The PDK used here is IHP SG13G2 with a modified .lib file: the timing, capacitance and power values were changed, while the .lef, .gds and wire RC files are unchanged. All results below are for the modified .lib, and differ from what the original PDK gives.

**src/rtl/bouncing_box_renderer.sv**
```systemverilog
// Colour stage behind the VGA timing controller: a solid square bouncing on a flat background.
// Optional 1-pixel white screen border is enabled by defining BOUNCE_BORDER_EN.
//
// state | meaning
// FWD   | axis moving right (X) or down (Y)
// REV   | axis moving left (X) or up (Y)
module bouncing_box_renderer #(
  parameter int          SCREEN_W = 800,
  parameter int          SCREEN_H = 600,
  parameter int          BOX_SIZE = 32,
  parameter int          STEP     = 2,
  parameter logic [23:0] BOX_RGB  = 24'hFF0000,
  parameter logic [23:0] BG_RGB   = 24'h000080
) (
  input  logic        Clock,
  input  logic        Reset_n,
  input  logic        Enable,
  input  logic [11:0] nextX,
  input  logic [11:0] nextY,
  input  logic        blank_in_n,
  input  logic        sync_in_n,
  input  logic        hSync_in_n,
  input  logic        vSync_in_n,
  output logic [7:0]  Red,
  output logic [7:0]  Green,
  output logic [7:0]  Blue,
  output logic        blank_n,
  output logic        sync_n,
  output logic        hSync_n,
  output logic        vSync_n,
  output logic [11:0] boxX,
  output logic [11:0] boxY
);

  typedef enum logic {FWD, REV} dir_t;

  localparam logic [12:0] MAX_X  = 13'(SCREEN_W - BOX_SIZE);
  localparam logic [12:0] MAX_Y  = 13'(SCREEN_H - BOX_SIZE);
  localparam logic [12:0] SIZE13 = 13'(BOX_SIZE);
  localparam logic [12:0] STEP13 = 13'(STEP);
  localparam logic [11:0] STEP12 = 12'(STEP);

  logic [11:0] x_d1, y_d1;
  logic        blank_d1, sync_d1, hs_d1, vs_d1;
  logic        vs_prev, frame_evt;
  dir_t        dir_x, dir_y;
  logic        hit;
  logic [23:0] pix_rgb;

  // Stage 1: register position and timing.
  always_ff @(posedge Clock or negedge Reset_n) begin
    if (!Reset_n) begin
      x_d1     <= '0;
      y_d1     <= '0;
      blank_d1 <= 1'b0;
      sync_d1  <= 1'b1;
      hs_d1    <= 1'b1;
      vs_d1    <= 1'b1;
    end else begin
      x_d1     <= nextX;
      y_d1     <= nextY;
      blank_d1 <= blank_in_n;
      sync_d1  <= sync_in_n;
      hs_d1    <= hSync_in_n;
      vs_d1    <= vSync_in_n;
    end
  end

  // Widened by one bit so boxX+BOX_SIZE cannot wrap.
  assign hit = ({1'b0, x_d1} >= {1'b0, boxX}) && ({1'b0, x_d1} < {1'b0, boxX} + SIZE13) &&
               ({1'b0, y_d1} >= {1'b0, boxY}) && ({1'b0, y_d1} < {1'b0, boxY} + SIZE13);

  always_comb begin
    pix_rgb = hit ? BOX_RGB : BG_RGB;
`ifdef BOUNCE_BORDER_EN
    if (x_d1 == 12'd0 || x_d1 == 12'(SCREEN_W - 1) ||
        y_d1 == 12'd0 || y_d1 == 12'(SCREEN_H - 1))
      pix_rgb = 24'hFFFFFF;
`endif
    if (!blank_d1) pix_rgb = '0;
  end

  // Stage 2: registered colour and forwarded timing.
  always_ff @(posedge Clock or negedge Reset_n) begin
    if (!Reset_n) begin
      {Red, Green, Blue} <= '0;
      blank_n            <= 1'b0;
      sync_n             <= 1'b1;
      hSync_n            <= 1'b1;
      vSync_n            <= 1'b1;
    end else begin
      {Red, Green, Blue} <= pix_rgb;
      blank_n            <= blank_d1;
      sync_n             <= sync_d1;
      hSync_n            <= hs_d1;
      vSync_n            <= vs_d1;
    end
  end

  // vs_prev resets low so a vSync already low at release is not taken as an edge.
  always_ff @(posedge Clock or negedge Reset_n) begin
    if (!Reset_n) begin
      vs_prev   <= 1'b0;
      frame_evt <= 1'b0;
      boxX      <= '0;
      boxY      <= '0;
      dir_x     <= FWD;
      dir_y     <= FWD;
    end else begin
      vs_prev   <= vSync_in_n;
      frame_evt <= vs_prev & ~vSync_in_n & Enable;
      if (frame_evt) begin
        if (dir_x == FWD) begin
          if ({1'b0, boxX} + STEP13 >= MAX_X) begin
            boxX  <= MAX_X[11:0];
            dir_x <= REV;
          end else begin
            boxX <= boxX + STEP12;
          end
        end else begin
          if (boxX <= STEP12) begin
            boxX  <= '0;
            dir_x <= FWD;
          end else begin
            boxX <= boxX - STEP12;
          end
        end
        if (dir_y == FWD) begin
          if ({1'b0, boxY} + STEP13 >= MAX_Y) begin
            boxY  <= MAX_Y[11:0];
            dir_y <= REV;
          end else begin
            boxY <= boxY + STEP12;
          end
        end else begin
          if (boxY <= STEP12) begin
            boxY  <= '0;
            dir_y <= FWD;
          end else begin
            boxY <= boxY - STEP12;
          end
        end
      end
    end
  end

endmodule

```
**config.mk**
```make
export PLATFORM = ihp-sg13g2
export DESIGN_NAME = bouncing_box_renderer
export DESIGN_NICKNAME = d
export VERILOG_FILES = /design/src/rtl/bouncing_box_renderer.sv
export SDC_FILE = /design/constraint.sdc
export NUM_CORES = 1
export LEC_CHECK = 0
export ABC_AREA = 1
export BUFFER_PORTS_ARGS = -buffer_cell sg13g2_buf_2
export CAP_MARGIN = 20
export CORE_MARGIN = 24
export CORE_UTILIZATION = 50
export DETAILED_ROUTE_END_ITERATION = 8
export LIB_FILES = /design/modified/sg13g2_stdcell_typ_1p20V_25C.lib
export PLACE_DENSITY = 0.85
export SLEW_MARGIN = 40
export SYNTH_ARGS = -nofsm -noshare
export SYNTH_HDL_FRONTEND = slang
export SYNTH_SLANG_ARGS = --single-unit
export TNS_END_PERCENT = 20
```
**constraint.sdc**
```tcl
create_clock -name Clock -period 0.8 [get_ports Clock]
set_input_delay 0.08 -clock Clock [delete_from_list [all_inputs] [get_ports Clock]]
set_output_delay 0.08 -clock Clock [all_outputs]
set_load 0.03 [all_outputs]
```
**ihp-sg13g2_excerpts/config.mk**
```make
# Excerpt of ihp-sg13g2/config.mk
# A value set with ?= is a default, which the design's own settings replace.
export DONT_USE_CELLS += \
sg13g2_lgcp_1 \
sg13g2_sighold \
sg13g2_slgcp_1 \
sg13g2_dfrbp_2
export MIN_ROUTING_LAYER    ?= Metal2
export MAX_ROUTING_LAYER    ?= Metal5
```
**ihp-sg13g2_excerpts/tech.lef**
```lef
# Excerpt of ihp-sg13g2/lef/sg13g2_tech.lef
LAYER Metal1
  TYPE ROUTING ;
  DIRECTION HORIZONTAL ;
  PITCH 0.42 ;
  WIDTH 0.16 ;
END Metal1
LAYER Metal2
  TYPE ROUTING ;
  DIRECTION VERTICAL ;
  PITCH 0.48 ;
  WIDTH 0.20 ;
END Metal2
LAYER Metal3
  TYPE ROUTING ;
  DIRECTION HORIZONTAL ;
  PITCH 0.42 ;
  WIDTH 0.20 ;
END Metal3
LAYER Metal4
  TYPE ROUTING ;
  DIRECTION VERTICAL ;
  PITCH 0.48 ;
  WIDTH 0.20 ;
END Metal4
LAYER Metal5
  TYPE ROUTING ;
  DIRECTION HORIZONTAL ;
  PITCH 0.42 ;
  WIDTH 0.20 ;
END Metal5
# Excerpt of ihp-sg13g2/lef/sg13g2_stdcell.lef
SITE CoreSite
  CLASS CORE ;
  SIZE 0.48 BY 3.78 ;
END CoreSite
```
**ihp-sg13g2_excerpts/setRC.tcl**
```tcl
# Excerpt of ihp-sg13g2/setRC.tcl
# kohm/um and pF/um, for estimates until the routed wires are extracted.
set_layer_rc -layer Metal2 -resistance 2.53519E-03 -capacitance 1.69121E-04
set_layer_rc -layer Metal3 -resistance 1.54329E-03 -capacitance 1.82832E-04
set_layer_rc -layer Metal4 -resistance 6.31424E-04 -capacitance 1.66454E-04
set_layer_rc -layer Metal5 -resistance 6.84051E-04 -capacitance 8.57431E-05
set_wire_rc -signal -resistance 2.07259E-03 -capacitance 1.73072E-04
set_wire_rc -clock -resistance 2.48603E-03 -capacitance 1.44812E-04
```
**ihp-sg13g2_excerpts/modified/cells.lib**
```liberty
/* modified .lib (not the original values) */
/* Excerpt of the modified library that the flow read. It holds, for a selection of cell families,
   the type with the most instances after synthesis (run 1). Some cells of the worst setup path
   after synthesis (run 1) are included. Some of that path's arcs have their delay table, with only
   the index points near the path's slews and loads. Further tables are examples, with their first
   few index points only. Everything else is left out. */
/* /design/modified/sg13g2_stdcell_typ_1p20V_25C.lib (modified) */
library (sg13g2_stdcell_typ_1p20V_25C) {
  delay_model : table_lookup;
  capacitive_load_unit (1,pf);
  leakage_power_unit : "1pW";
  time_unit : "1ns";
  voltage_unit : "1V";
  nom_voltage : 1.2;
  power_lut_template (POWER_7x7ds1) {
    variable_1 : input_transition_time;
    variable_2 : total_output_net_capacitance;
  }
  lu_table_template (TIMING_DELAY_7x7ds1) {
    variable_1 : input_net_transition;
    variable_2 : total_output_net_capacitance;
  }
  power_lut_template (passive_POWER_7x1ds1) {
    variable_1 : input_transition_time;
  }
  cell (sg13g2_a21o_1) {
    area : 12.7008;
    cell_leakage_power : 188.372;
    pin (X) {
      direction : "output";
      function : "((A1*A2)+B1)";
      timing () {
        related_pin : "A1";
        timing_sense : positive_unate;
        timing_type : combinational;
        cell_rise (TIMING_DELAY_7x7ds1) {
          index_1 ("0.0186, 0.0966");
          index_2 ("0.001, 0.0234, 0.039");
          values ( \
            "0.0500766, 0.0939052, 0.121193", \
            "0.0723187, 0.116225, 0.1435" \
          );
        }
      }
    }
    pin (A1) {
      direction : "input";
      capacitance : 0.00244582;
    }
    pin (A2) {
      direction : "input";
      capacitance : 0.00252661;
    }
    pin (B1) {
      direction : "input";
      capacitance : 0.00236847;
    }
  }
  cell (sg13g2_and2_1) {
    area : 9.072;
    cell_leakage_power : 96.327;
    pin (X) {
      direction : "output";
      function : "(A*B)";
      timing () {
        related_pin : "A";
        timing_sense : positive_unate;
        timing_type : combinational;
        cell_rise (TIMING_DELAY_7x7ds1) {
          index_1 ("0.0186, 0.0966");
          index_2 ("0.001, 0.0234");
          values ( \
            "0.0331487, 0.067541", \
            "0.0492436, 0.0841225" \
          );
        }
      }
    }
    pin (A) {
      direction : "input";
      capacitance : 0.00200862;
    }
    pin (B) {
      direction : "input";
      capacitance : 0.00200353;
    }
  }
  cell (sg13g2_buf_1) {
    area : 7.2576;
    cell_leakage_power : 76.1187;
    pin (X) {
      direction : "output";
      function : "A";
    }
    pin (A) {
      direction : "input";
      capacitance : 0.00167491;
    }
  }
  cell (sg13g2_buf_16) {
    area : 45.36;
    pin (X) {
      direction : "output";
      function : "A";
      timing () {
        related_pin : "A";
        timing_sense : positive_unate;
        timing_type : combinational;
        cell_rise (TIMING_DELAY_7x7ds1) {
          index_1 ("0.0186, 0.0966");
          index_2 ("0.001, 0.3744, 0.624");
          values ( \
            "0.0531711, 0.123445, 0.165303", \
            "0.0889295, 0.160337, 0.202107" \
          );
        }
      }
    }
    pin (A) {
      direction : "input";
      capacitance : 0.0126169;
    }
  }
  cell (sg13g2_dfrbpq_1) {
    area : 48.9888;
    cell_leakage_power : 479.885;
    pin (Q) {
      direction : "output";
      function : "IQ";
      timing () {
        related_pin : "CLK";
        timing_sense : non_unate;
        timing_type : rising_edge;
        cell_rise (TIMING_DELAY_7x7ds1) {
          index_1 ("0.0186, 0.0966");
          index_2 ("0.039, 0.0648");
          values ( \
            "0.132436, 0.168371", \
            "0.151567, 0.187323" \
          );
        }
      }
    }
    pin (CLK) {
      direction : "input";
      capacitance : 0.00271429;
      internal_power () {
        rise_power (passive_POWER_7x1ds1) {
          index_1 ("0.0186, 0.0966, 0.174");
          values ( \
            "0.0164597, 0.0158841, 0.0159235" \
          );
        }
      }
    }
    pin (D) {
      direction : "input";
      capacitance : 0.00139123;
    }
    pin (RESET_B) {
      direction : "input";
      capacitance : 0.00498493;
    }
    ff (IQ,IQN) {
      clear : "RESET_B'";
      clocked_on : "CLK";
      next_state : "D";
    }
  }
  cell (sg13g2_inv_1) {
    area : 5.4432;
    cell_leakage_power : 42.8422;
    pin (Y) {
      direction : "output";
      function : "!(A)";
    }
    pin (A) {
      direction : "input";
      capacitance : 0.00200722;
    }
  }
  cell (sg13g2_inv_2) {
    area : 7.2576;
    pin (Y) {
      direction : "output";
      function : "!(A)";
      timing () {
        related_pin : "A";
        timing_sense : negative_unate;
        timing_type : combinational;
        cell_fall (TIMING_DELAY_7x7ds1) {
          index_1 ("0.0186, 0.0966");
          index_2 ("0.001, 0.0468, 0.078");
          values ( \
            "0.00899746, 0.0372668, 0.0552011", \
            "0.0177934, 0.0609695, 0.0806208" \
          );
        }
      }
    }
    pin (A) {
      direction : "input";
      capacitance : 0.00397242;
    }
  }
  cell (sg13g2_nand2_1) {
    area : 7.2576;
    cell_leakage_power : 92.62;
    pin (Y) {
      direction : "output";
      function : "!(A*B)";
      internal_power () {
        related_pin : "B";
        rise_power (POWER_7x7ds1) {
          index_1 ("0.0186, 0.0966");
          index_2 ("0.001, 0.0234, 0.039");
          values ( \
            "0.00209078, 0.00224892, 0.00222247", \
            "0.00192727, 0.00210301, 0.00210858" \
          );
        }
      }
    }
    pin (A) {
      direction : "input";
      capacitance : 0.00297251;
    }
    pin (B) {
      direction : "input";
      capacitance : 0.00306746;
    }
  }
  cell (sg13g2_nand3_1) {
    area : 9.072;
    pin (Y) {
      direction : "output";
      function : "!(A*B*C)";
      timing () {
        related_pin : "C";
        timing_sense : negative_unate;
        timing_type : combinational;
        cell_fall (TIMING_DELAY_7x7ds1) {
          index_1 ("0.0186, 0.0966");
          index_2 ("0.001, 0.0234");
          values ( \
            "0.0291471, 0.0981816", \
            "0.0422754, 0.114119" \
          );
        }
      }
    }
    pin (A) {
      direction : "input";
      capacitance : 0.00296616;
    }
    pin (B) {
      direction : "input";
      capacitance : 0.00309977;
    }
    pin (C) {
      direction : "input";
      capacitance : 0.00306855;
    }
  }
  cell (sg13g2_nor2_1) {
    area : 7.2576;
    cell_leakage_power : 74.6312;
    pin (Y) {
      direction : "output";
      function : "!(A+B)";
    }
    pin (A) {
      direction : "input";
      capacitance : 0.00206766;
    }
    pin (B) {
      direction : "input";
      capacitance : 0.00198496;
    }
  }
  cell (sg13g2_nor4_2) {
    area : 21.7728;
    pin (Y) {
      direction : "output";
      function : "!(A+B+C+D)";
      timing () {
        related_pin : "D";
        timing_sense : negative_unate;
        timing_type : combinational;
        cell_rise (TIMING_DELAY_7x7ds1) {
          index_1 ("0.0186, 0.0966");
          index_2 ("0.001, 0.0468");
          values ( \
            "0.0429635, 0.234541", \
            "0.0597107, 0.252216" \
          );
        }
      }
    }
    pin (A) {
      direction : "input";
      capacitance : 0.00391604;
    }
    pin (B) {
      direction : "input";
      capacitance : 0.00388767;
    }
    pin (C) {
      direction : "input";
      capacitance : 0.003857;
    }
    pin (D) {
      direction : "input";
      capacitance : 0.0037631;
    }
  }
  cell (sg13g2_o21ai_1) {
    area : 9.072;
    cell_leakage_power : 131.706;
    pin (Y) {
      direction : "output";
      function : "!((A1+A2)*B1)";
      timing () {
        related_pin : "A1";
        timing_sense : negative_unate;
        timing_type : combinational;
        cell_rise (TIMING_DELAY_7x7ds1) {
          index_1 ("0.0186, 0.0966");
          index_2 ("0.001, 0.0234");
          values ( \
            "0.0340892, 0.11405", \
            "0.0486276, 0.130576" \
          );
        }
      }
      internal_power () {
        related_pin : "B1";
        rise_power (POWER_7x7ds1) {
          index_1 ("0.0186, 0.0966");
          index_2 ("0.001, 0.0234");
          values ( \
            "0.00296896, 0.00386929", \
            "0.00270009, 0.00345551" \
          );
        }
      }
    }
    pin (A1) {
      direction : "input";
      capacitance : 0.00256238;
    }
    pin (A2) {
      direction : "input";
      capacitance : 0.00253886;
    }
    pin (B1) {
      direction : "input";
      capacitance : 0.00243932;
    }
  }
  cell (sg13g2_tielo) {
    area : 7.2576;
    cell_leakage_power : 64.2113;
    pin (L_LO) {
      direction : "output";
      function : "0";
    }
  }
  cell (sg13g2_xnor2_1) {
    area : 14.5152;
    cell_leakage_power : 159.709;
    pin (Y) {
      direction : "output";
      function : "!(A^B)";
      timing () {
        related_pin : "A";
        timing_sense : non_unate;
        timing_type : combinational;
        cell_rise (TIMING_DELAY_7x7ds1) {
          index_1 ("0.0186, 0.0966");
          index_2 ("0.001, 0.0234, 0.039");
          values ( \
            "0.0342695, 0.117441, 0.174099", \
            "0.0516208, 0.137707, 0.194594" \
          );
        }
      }
    }
    pin (A) {
      direction : "input";
      capacitance : 0.00584666;
    }
    pin (B) {
      direction : "input";
      capacitance : 0.00529184;
    }
  }
}
```
Results with the modified .lib:
-- Word-level counts from Yosys, hierarchy flattened
Cells that the tools add are included.
- order comparisons: 8
- $add $sub $neg: 8
- bitwise gates (word level): 3
- reductions and logical operators: 3
- muxes and demuxes: 14
- operator list (cell ; number):
    12-bit two-way mux ; 6
    24-bit two-way mux ; 2
    12-bit by 2-bit adder with 13-bit output, second input constant ; 2
    12-bit by 6-bit adder with 13-bit output, second input constant ; 2
    13-bit by 10-bit >= comparator with 1-bit output, second input constant ; 2
    12-bit by 13-bit < comparator with 1-bit output ; 2
    12-bit by 2-bit adder with 12-bit output, second input constant ; 2
    12-bit >= comparator ; 2
    12-bit by 2-bit less-or-equal comparator with 1-bit output, second input constant ; 2
    12-bit by 2-bit subtractor with 12-bit output, second input constant ; 2
    1-bit two-way mux ; 6
    1-bit logical AND ; 3
    1-bit AND ; 2
    1-bit inverter ; 1
- register bits: 84
- word-level logic and storage cells: 55

-- Logic depth before layout (Yosys ltp)
Gate-level depths: netlist (run 1).
- word-level depth: 7
- mapped depth: 20
- gate-level depth less buffers: 19

-- Worst setup path before layout (run 1)
Ideal clock, no wire load.
- path kind: register to register
- from: reg boxY[7]
- to: reg Blue[7]
- buffers on the path: 1
- data arrival time: 0.617 ns
- clock period less this slack: 0.673 ns
- slack: 0.127 ns
- stages on the path, launching flop included: 14
- path through: dfrbpq_1 -> buf_16 -> nand3_1 -> nand2b_2 -> nor2_2 -> nand2_1 -> nand2b_1 -> inv_1 -> nor4_2 -> nand2_1 -> nor2_2 -> nand2_2 -> nand2_1 -> inv_2
- cells in the longest elaborated chain, start to end: 5
- elaborated cells between the ends (all ways): 7
- classes of those cells: add/sub: 1; order compare: 2; mux: 2; reduce/logical: 2
- RTL lines (what ; RTL line ; RTL):
    start, declared ; 32 ; output logic [11:0] boxY
    start signal, assigned ; 130 ; boxY <= MAX_Y[11:0];
    start signal, assigned ; 133 ; boxY <= boxY + STEP12;
    start signal, assigned ; 140 ; boxY <= boxY - STEP12;
    12-bit by 6-bit adder with 13-bit output or 12-bit >= comparator (tied branches) ; 71 ; ({1'b0, y_d1} >= {1'b0, boxY}) && ({1'b0, y_d1} < {1'b0, boxY} + SIZE13);
    12-bit by 13-bit < comparator with 1-bit output or 1-bit logical AND (tied branches) ; 71, 70 ;
    1-bit logical AND * ; 71 ;
    24-bit two-way mux * ; 74 ; pix_rgb = hit ? BOX_RGB : BG_RGB;
    24-bit two-way mux * ; 80 ; if (!blank_d1) pix_rgb = '0;
    net pix_rgb[7] ; 48 ; logic [23:0] pix_rgb;
    end signal, assigned ; 92 ; {Red, Green, Blue} <= pix_rgb;
    end, declared ; 26 ; output logic [7:0] Blue,
Mark *: on every way through the listed nets, which the timed path passes. The rest lies on a longest branch.
A chain may end at the register's enable or synchronous reset.

-- Worst setup path after layout (run 1)
- from: reg boxY[10]
- to: out boxY[10]
No word-level cell between the ends.

-- Use of the excerpt's cells after synthesis (run 1)
- cells by type (cell ; number ; area of all instances (um^2)):
    nand2_1 ; 145 ; 1052.4
    inv_1 ; 98 ; 533.4
    o21ai_1 ; 60 ; 544.3
    dfrbpq_1 ; 58 ; 2841.4
    buf_1 ; 31 ; 225.0
    nand3_1 ; 25 ; 226.8
    nor2_1 ; 14 ; 101.6
    xnor2_1 ; 9 ; 130.6
    inv_2 ; 9 ; 65.3
    a21o_1 ; 7 ; 88.9
    and2_1 ; 3 ; 27.2
    buf_16 ; 1 ; 45.4
    nor4_2 ; 1 ; 21.8
    tielo ; 1 ; 7.3
    types not in the excerpt (15) ; 71 ; 858.1
    all cells ; 533 ; 6769.4

-- Cell delays on the worst setup path before layout (run 1)
Ideal clock, no wire load.
- path kind: register to register
- launch clock arrival: 0.0000 ns
- arc by arc (cell ; timing arc ; edge in and out ; input slew (ns) ; output load (pF) ; cell delay (ns)):
    dfrbpq_1 ; CLK->Q ; rise->rise ; 0.0000 ; 0.0428 ; 0.1332
    buf_16 ; A->X ; rise->rise ; 0.0905 ; 0.0316 ; 0.0920
    nand3_1 ; C->Y ; rise->fall ; 0.0239 ; 0.0081 ; 0.0520
    nand2b_2 ; A_N->Y ; fall->fall ; 0.0462 ; 0.0172 ; 0.0687
    nor2_2 ; B->Y ; fall->rise ; 0.0335 ; 0.0110 ; 0.0460
    nand2_1 ; A->Y ; rise->fall ; 0.0450 ; 0.0050 ; 0.0284
    nand2b_1 ; B->Y ; fall->rise ; 0.0230 ; 0.0020 ; 0.0156
    inv_1 ; A->Y ; rise->fall ; 0.0121 ; 0.0036 ; 0.0126
    nor4_2 ; D->Y ; fall->rise ; 0.0087 ; 0.0032 ; 0.0500
    nand2_1 ; B->Y ; rise->fall ; 0.0619 ; 0.0040 ; 0.0316
    nor2_2 ; A->Y ; fall->rise ; 0.0201 ; 0.0089 ; 0.0437
    nand2_2 ; A->Y ; rise->fall ; 0.0373 ; 0.0029 ; 0.0190
    nand2_1 ; A->Y ; fall->rise ; 0.0129 ; 0.0040 ; 0.0151
    inv_2 ; A->Y ; rise->fall ; 0.0149 ; 0.0014 ; 0.0088
- data arrival time: 0.6167 ns
- required time: 0.7440 ns
- slack: 0.1273 ns

Results with the modified .lib:
==> out/qor.txt, run 1 <==
later-pin clock latency in the skew report - 0.28 ns
multiplexer share of the synthesized area - 0%
register area - 2841 µm²
Achievable Freq - 1372 MHz
cells after synthesis - 533
clk buf depth - 2
Final TNS setup - 0 ns
global placement routability congestion - 0.4948
Final Hold Fails - 0
final net count - 662
all-layer global routing usage - 6.464%
wire length per cell - 19.89 µm
TAP cells - 0
max-fanout violation count - 1
Hold Crit Class - reg -> reg
min Tclk post-route - 0.7286 ns
initial core utilization - 51.39%
largest family of logic cells by synthesized area - simple AND/OR/NAND/NOR gates
leakage power - 389.0 nW
DRT Metal2 WL - 7.171 mm
synthesized area - 6770 µm²
Seq cells post-synth - 58
core area - 13170 µm²
kind of critical path - reg -> out
clock share of power - 27.4%
Avg Inst Size Synth - 12.70 µm²
total die area - 27010 µm²
Post-Place Worst Slack - 0.1327 ns
ANT nets after route - 0
vias after detailed routing - 3367
antenna violations before repair - 0
RSZ-0062 raised after global routing - no
Inst Count DP - 584
top sig layer - Metal5
io pins - 83
WL Metal3 - 5.006 mm
# resized after CTS - 0
required time of the worst setup path - 0.72 ns
total gr overflow - 0
share of layout cells above drive strength 1 - 20.16%
worst slew pin tran - 0.1974 ns
final period utilization - 91.08%
post-synthesis xor/xnor area fraction - 1.930%
drt drc - 0
DRT Pass-1 Iters - 4
first-pass GRT wire length - 19.92 mm
CTS tree - done
hold_ws - 0.09491 ns
sequential element share of the synthesized area - 41.97%
Final Util - 60.81%
Worst VDD drop - 0.02979 V
Die Ht - 164.4 µm
internal power - 12.23 mW
largest net degree at the start of global routing - 17
clk root buf - buf_4
clk slew on worst S/H paths - 0.03 ns
Metal4 wire len - 448 µm
Combinational Power Share - 26.9%
hpwl dp - 9.878 mm
CP Capture Type - primary output
Seq pwr share - 45.7%
ant diodes - 0
vias in the first global route - 3215
Site Rows - 30
Area Growth Syn to Fin - 18.33%
number of vias per cell - 5.302
Final Non-Filler Cells - 635
multi-input logic area - 2771 µm²
simple logic cell fraction of the synthesized area - 27.93%
hold buffers post-CTS - 28
post-CTS setup buffers - 0
Sink Count - 58
outcome - finished with violations
CP Max Fanout - 5
synth warn - 1
Unique masters post-synth - 29
H-Tree Depth - 4
Startpoint Class - register
Switch Pwr - 3.392 mW
1st-iter DRT viols - 284
P per Cell Area - 1951 nW/µm²
PortBufs - 63
post-route setup slack - 0.07140 ns
switching share of power - 21.71%
maxcap violations - 0
complex-gate fraction of the synthesized area - 11.07%
# fillers - 708
endpoints failing setup - 0
failing checks - max-fanout violations
Die X - 164.4 µm
Rel. slew slack - 92.13%
final slew viol count - 0
Routed WL - 12.63 mm
Worst Skew - 0.005210 ns
arrival time at the worst endpoint - 0.65 ns
Num CTS Buffers - 17
## metrics by stage
| stage | area (µm²) | total power, mW |
|---|---|---|
| final | 8011 | 15.63 |
| after global routing | 8011 | 16.33 |
| after CTS | 8011 | 15.68 |
| after detailed placement | 7074 | 11.21 |
| after global placement | 7074 | 11.08 |
| after floorplan | 6886 | 10.86 |
## worst max-delay path, cell delays in order (launching register included)
cell and delay, ns:
dfrbpq_1 0.11, buf_1 0.12, buf_2 0.14
## path summary, 6_finish.rpt
kind	start	end	slack, ns	cells past startpoint
max in group asynchronous	Reset_n	y_d1[7]	0.14	4
min	vs_d1	vSync_n	0.09	0
min reg2reg	vs_d1	vSync_n	0.09	0
min in group asynchronous	Reset_n	x_d1[9]	0.31	2
max reg2reg	boxY[5]	Blue[7]	0.12	12
max	boxY[10]	boxY[10]	0.07	2
## registers in the layout, summed over array words and instances, names as in the netlist
| name | cells |
|---|---|
| boxY | 11 |
| blank_n | 1 |
| Red | 1 |
| boxX | 11 |
| hs_d1 | 1 |
| y_d1 | 11 |
| vs_d1 | 1 |
| x_d1 | 11 |
| dir_y | 1 |
| blank_d1 | 1 |
| frame_evt | 1 |
| sync_n | 1 |
| hSync_n | 1 |
| Blue | 1 |
| dir_x | 1 |
| sync_d1 | 1 |
| vSync_n | 1 |
| vs_prev | 1 |
## cell type report
cell class / instances / area share [%]
inverter: 110 / 7.882
timing repair buffer: 108 / 14.54
tie: 17 / 1.540
multi-input combinational: 319 / 34.59
clock buffer: 23 / 5.980
sequential: 58 / 35.47
## layer usage
metal   GRT usage, %  up-vias
Metal5             0        -
Metal2         17.66     1445
Metal4       0.06773        2
Metal3         9.130      102
Metal1             -     1818
## cells in the mapped netlist
master | number | share of area, %
o21ai_1 | 60 | 8.0
nand2b_1 | 13 | 1.7
a22oi_1 | 3 | 0.48
nor3_1 | 4 | 0.54
dfrbpq_1 | 58 | 42
a221oi_1 | 2 | 0.43
a21oi_1 | 6 | 0.80
nor4_2 | 1 | 0.32
nand2b_2 | 2 | 0.43
buf_2 | 4 | 0.54
xnor2_1 | 9 | 1.9
nand4_1 | 3 | 0.48
inv_4 | 3 | 0.48
nor3_2 | 1 | 0.24
buf_8 | 9 | 3.1
nor2_1 | 14 | 1.5
nor2_2 | 12 | 1.9
a21o_1 | 7 | 1.3
inv_1 | 98 | 7.9
inv_2 | 9 | 0.96
nor2b_1 | 1 | 0.13
buf_16 | 1 | 0.67
tielo | 1 | 0.11
nand2_2 | 7 | 1.1
buf_1 | 31 | 3.3
nand2_1 | 145 | 16
and3_1 | 1 | 0.19
nand3_1 | 25 | 3.4
and2_1 | 3 | 0.40
## logic make-up (layout without fill, tap and decap cells)
family,count (synthesis),count (layout)
buffers and inverters,155,241
other,1,17
AOI/OAI and AO/OA,78,78
xor gates and xnor gates,9,9
DFF,58,58
and+or+nand+nor,232,232
## layout by cell type, fill, tap and decap left out
cell type | Yosys | layout
nand2_1 | 145 | 145
inv_1 | 98 | 98
buf_2 | 4 | 70
o21ai_1 | 60 | 60
dfrbpq_1 | 58 | 58
dlygate4sd3_1 | 0 | 28
nand3_1 | 25 | 25
tielo | 1 | 17
buf_8 | 9 | 16
nor2_1 | 14 | 14
nand2b_1 | 13 | 13
nor2_2 | 12 | 12
buf_1 | 31 | 10
inv_2 | 9 | 9
xnor2_1 | 9 | 9
nand2_2 | 7 | 7
a21o_1 | 7 | 7
buf_4 | 0 | 7
a21oi_1 | 6 | 6
nor3_1 | 4 | 4
inv_4 | 3 | 3
nand4_1 | 3 | 3
and2_1 | 3 | 3
a22oi_1 | 3 | 3
nand2b_2 | 2 | 2
a221oi_1 | 2 | 2
nor4_2 | 1 | 1
nor2b_1 | 1 | 1
and3_1 | 1 | 1
nor3_2 | 1 | 1
## power by group through the flow
stage / combinational (mW) / sequential, mW / clock (mW)
2_1_floorplan: 3.56 / 7.30 / 0
3_3_place_gp: 3.92 / 7.17 / 0
3_5_place_dp: 4.02 / 7.19 / 0
4_1_cts: 4.19 / 7.15 / 4.34
5_1_grt: 4.61 / 7.22 / 4.50
6_report: 4.20 / 7.15 / 4.28
No activity file was read; power rests on OpenSTA's default activity.
==> run 2, diff against run 1 <==
Clock period 0.8 ns to 0.9 ns, I/O delays scaled along.
Results with the modified .lib:
==> out/qor.txt, run 2 (same netlist as run 1, synthesis figures left out) <==
later-pin clock latency in the skew report - 0.28 ns (about the same)
clk slew on worst S/H paths - 0.03 ns (about the same)
Num CTS Buffers - 17 (unchanged)
wire length per cell - 19.75 µm (-0.69%)
PortBufs - 63 (unchanged)
beginning of the worst hold path - hs_d1
final period utilization - 81.81%
worst slew pin tran - 0.1990 ns (+0.001589 ns)
H-Tree Depth - 4 (unchanged)
number of vias per cell - 5.319 (+0.32%)
initial core utilization - 51.39% (unchanged)
TAP cells - 0 (unchanged)
Sink Count - 58 (unchanged)
final slew viol count - 0 (unchanged)
required time of the worst setup path - 0.81 ns (+0.09 ns)
Hold Crit Class - reg -> reg
antenna violations before repair - 0 (unchanged)
Critical Path Start - boxY[10]
Hold EP - hSync_n
hpwl dp - 9.886 mm (about the same)
register area - 2841 µm² (unchanged)
Worst VDD drop - 0.01966 V (-34%)
post-CTS setup buffers - 0 (unchanged)
ANT nets after route - 0 (unchanged)
hold_ws - 0.09435 ns (-0.0005598 ns)
leakage power - 387.1 nW (-0.50%)
ant diodes - 0 (unchanged)
P per Cell Area - 1735 nW/µm² (-11%)
CTS tree - done
Hold Path Cell Cnt - 0 (unchanged)
Worst Skew - 0.004501 ns (-0.0007094 ns)
total power - 13.90 mW (-11%)
first-pass GRT wire length - 20.40 mm (+2.4%)
commonest non-fill, non-tap cell in the layout - nand2_1
Reg2Reg Depth - 14 (+2)
multi-input logic area - 2771 µm² (unchanged)
all-layer global routing usage - 6.638% (+0.17 points)
Die X - 164.4 µm (unchanged)
kind of critical path - reg -> out
DRT Pass-1 Iters - 4 (unchanged)
vias after detailed routing - 3383 (+0.48%)
highest-count cells in the layout ignoring fill and taps - nand2_1 (145), inv_1 (98), buf_2 (65)
outcome - finished with violations
share of layout cells above drive strength 1 - 19.34% (-0.82 points)
min Tclk post-route - 0.7363 ns
r2r setup slk - 0.23 ns (+0.11 ns)
core area - 13170 µm² (unchanged)
Final Hold Fails - 0 (unchanged)
drt drc - 0 (unchanged)
vias in the first global route - 3395 (+5.6%)
1st-iter DRT viols - 251 (-12%)
Startpoint Class - register
clk root buf - buf_4
CP Capture Type - primary output
Site Rows - 30 (unchanged)
failing checks - max-fanout violations
io pins - 83 (unchanged)
Final TNS setup - 0 ns (unchanged)
final net count - 663 (+0.15%)
worst r2r dst - boxY[8]
Rel. slew slack - 92.06% (about the same)
RSZ-0062 raised after global routing - no
total gr overflow - 0 (unchanged)
# fillers - 721 (+1.8%)
total die area - 27010 µm² (unchanged)
CP Max Fanout - 5 (unchanged)
clk buf depth - 2 (unchanged)
endpoints failing setup - 0 (unchanged)
Die Ht - 164.4 µm (unchanged)
max-fanout violation count - 1 (unchanged)
Achievable Freq - 1358 MHz
maxcap violations - 0 (unchanged)
global placement routability congestion - 0.4947 (about the same)
Area Growth Syn to Fin - 18.31% (about the same)
arrival time at the worst endpoint - 0.65 ns (about the same)
reg2reg start - boxY[2]
Routed WL - 12.56 mm (-0.53%)
largest net degree at the start of global routing - 17 (unchanged)
==> run 2: worst max path at each step <==
stage,end,cells past startpoint
after floorplan,Blue[7],13
after global routing,boxY[10],2
after global placement,Blue[7],12
final,boxY[10],2
after detailed placement,Blue[7],14
after CTS,boxY[10],2
==> run 2: per-layer routing <==
layer   global-route usage (%)  vias to the layer above  wire length [µm]
Metal1                       -                     1821                 -
Metal5                       0                        -                 0
Metal3                   9.523                       99              4984
Metal2                   17.88                     1463              7108
Metal4                  0.1355                        0               470
==> run 2: power by group <==
group | internal (mW) | switching, mW | total, mW
sequential | 5.97 | 0.371 | 6.35
clock | 3.10 | 0.689 | 3.79
combinational | 1.80 | 1.97 | 3.76
total | 10.9 | 3.03 | 13.9
==> run 2: area by class of cell <==
| cell class | instances | share of cell area (%) |
|---|---|---|
| repair buffers | 109 | 14.52 |
| clock buffers | 23 | 5.981 |
| multi-input cells | 319 | 34.59 |
| flip-flops and latches | 58 | 35.48 |
| tie cells | 17 | 1.541 |
| inverters | 110 | 7.884 |
==> run 2: worst max-delay path: stages (launching register included) <==
cell,delay [ns]
dfrbpq_1,0.11
buf_1,0.12
buf_2,0.14
==> run 2: metrics by stage <==
stage | setup slack, ns | cells | area (µm²) | utilization (%)
4_1_cts | 0.1412 | 636 | 8009 | 60.80
2_1_floorplan | 0.2273 | 549 | 6886 | -
3_5_place_dp | 0.2407 | 585 | 7073 | 53.69
3_3_place_gp | 0.2610 | 585 | 7073 | 53.69
6_report | 0.1637 | 636 | 8009 | 60.80
5_1_grt | 0.1011 | 636 | 8009 | 60.80
==> run 2: timing repair <==
item                      in CTS  in global routing
hold endpoints to repair      30                  0
resized for setup              0                  0
hold buffers                  28                  0
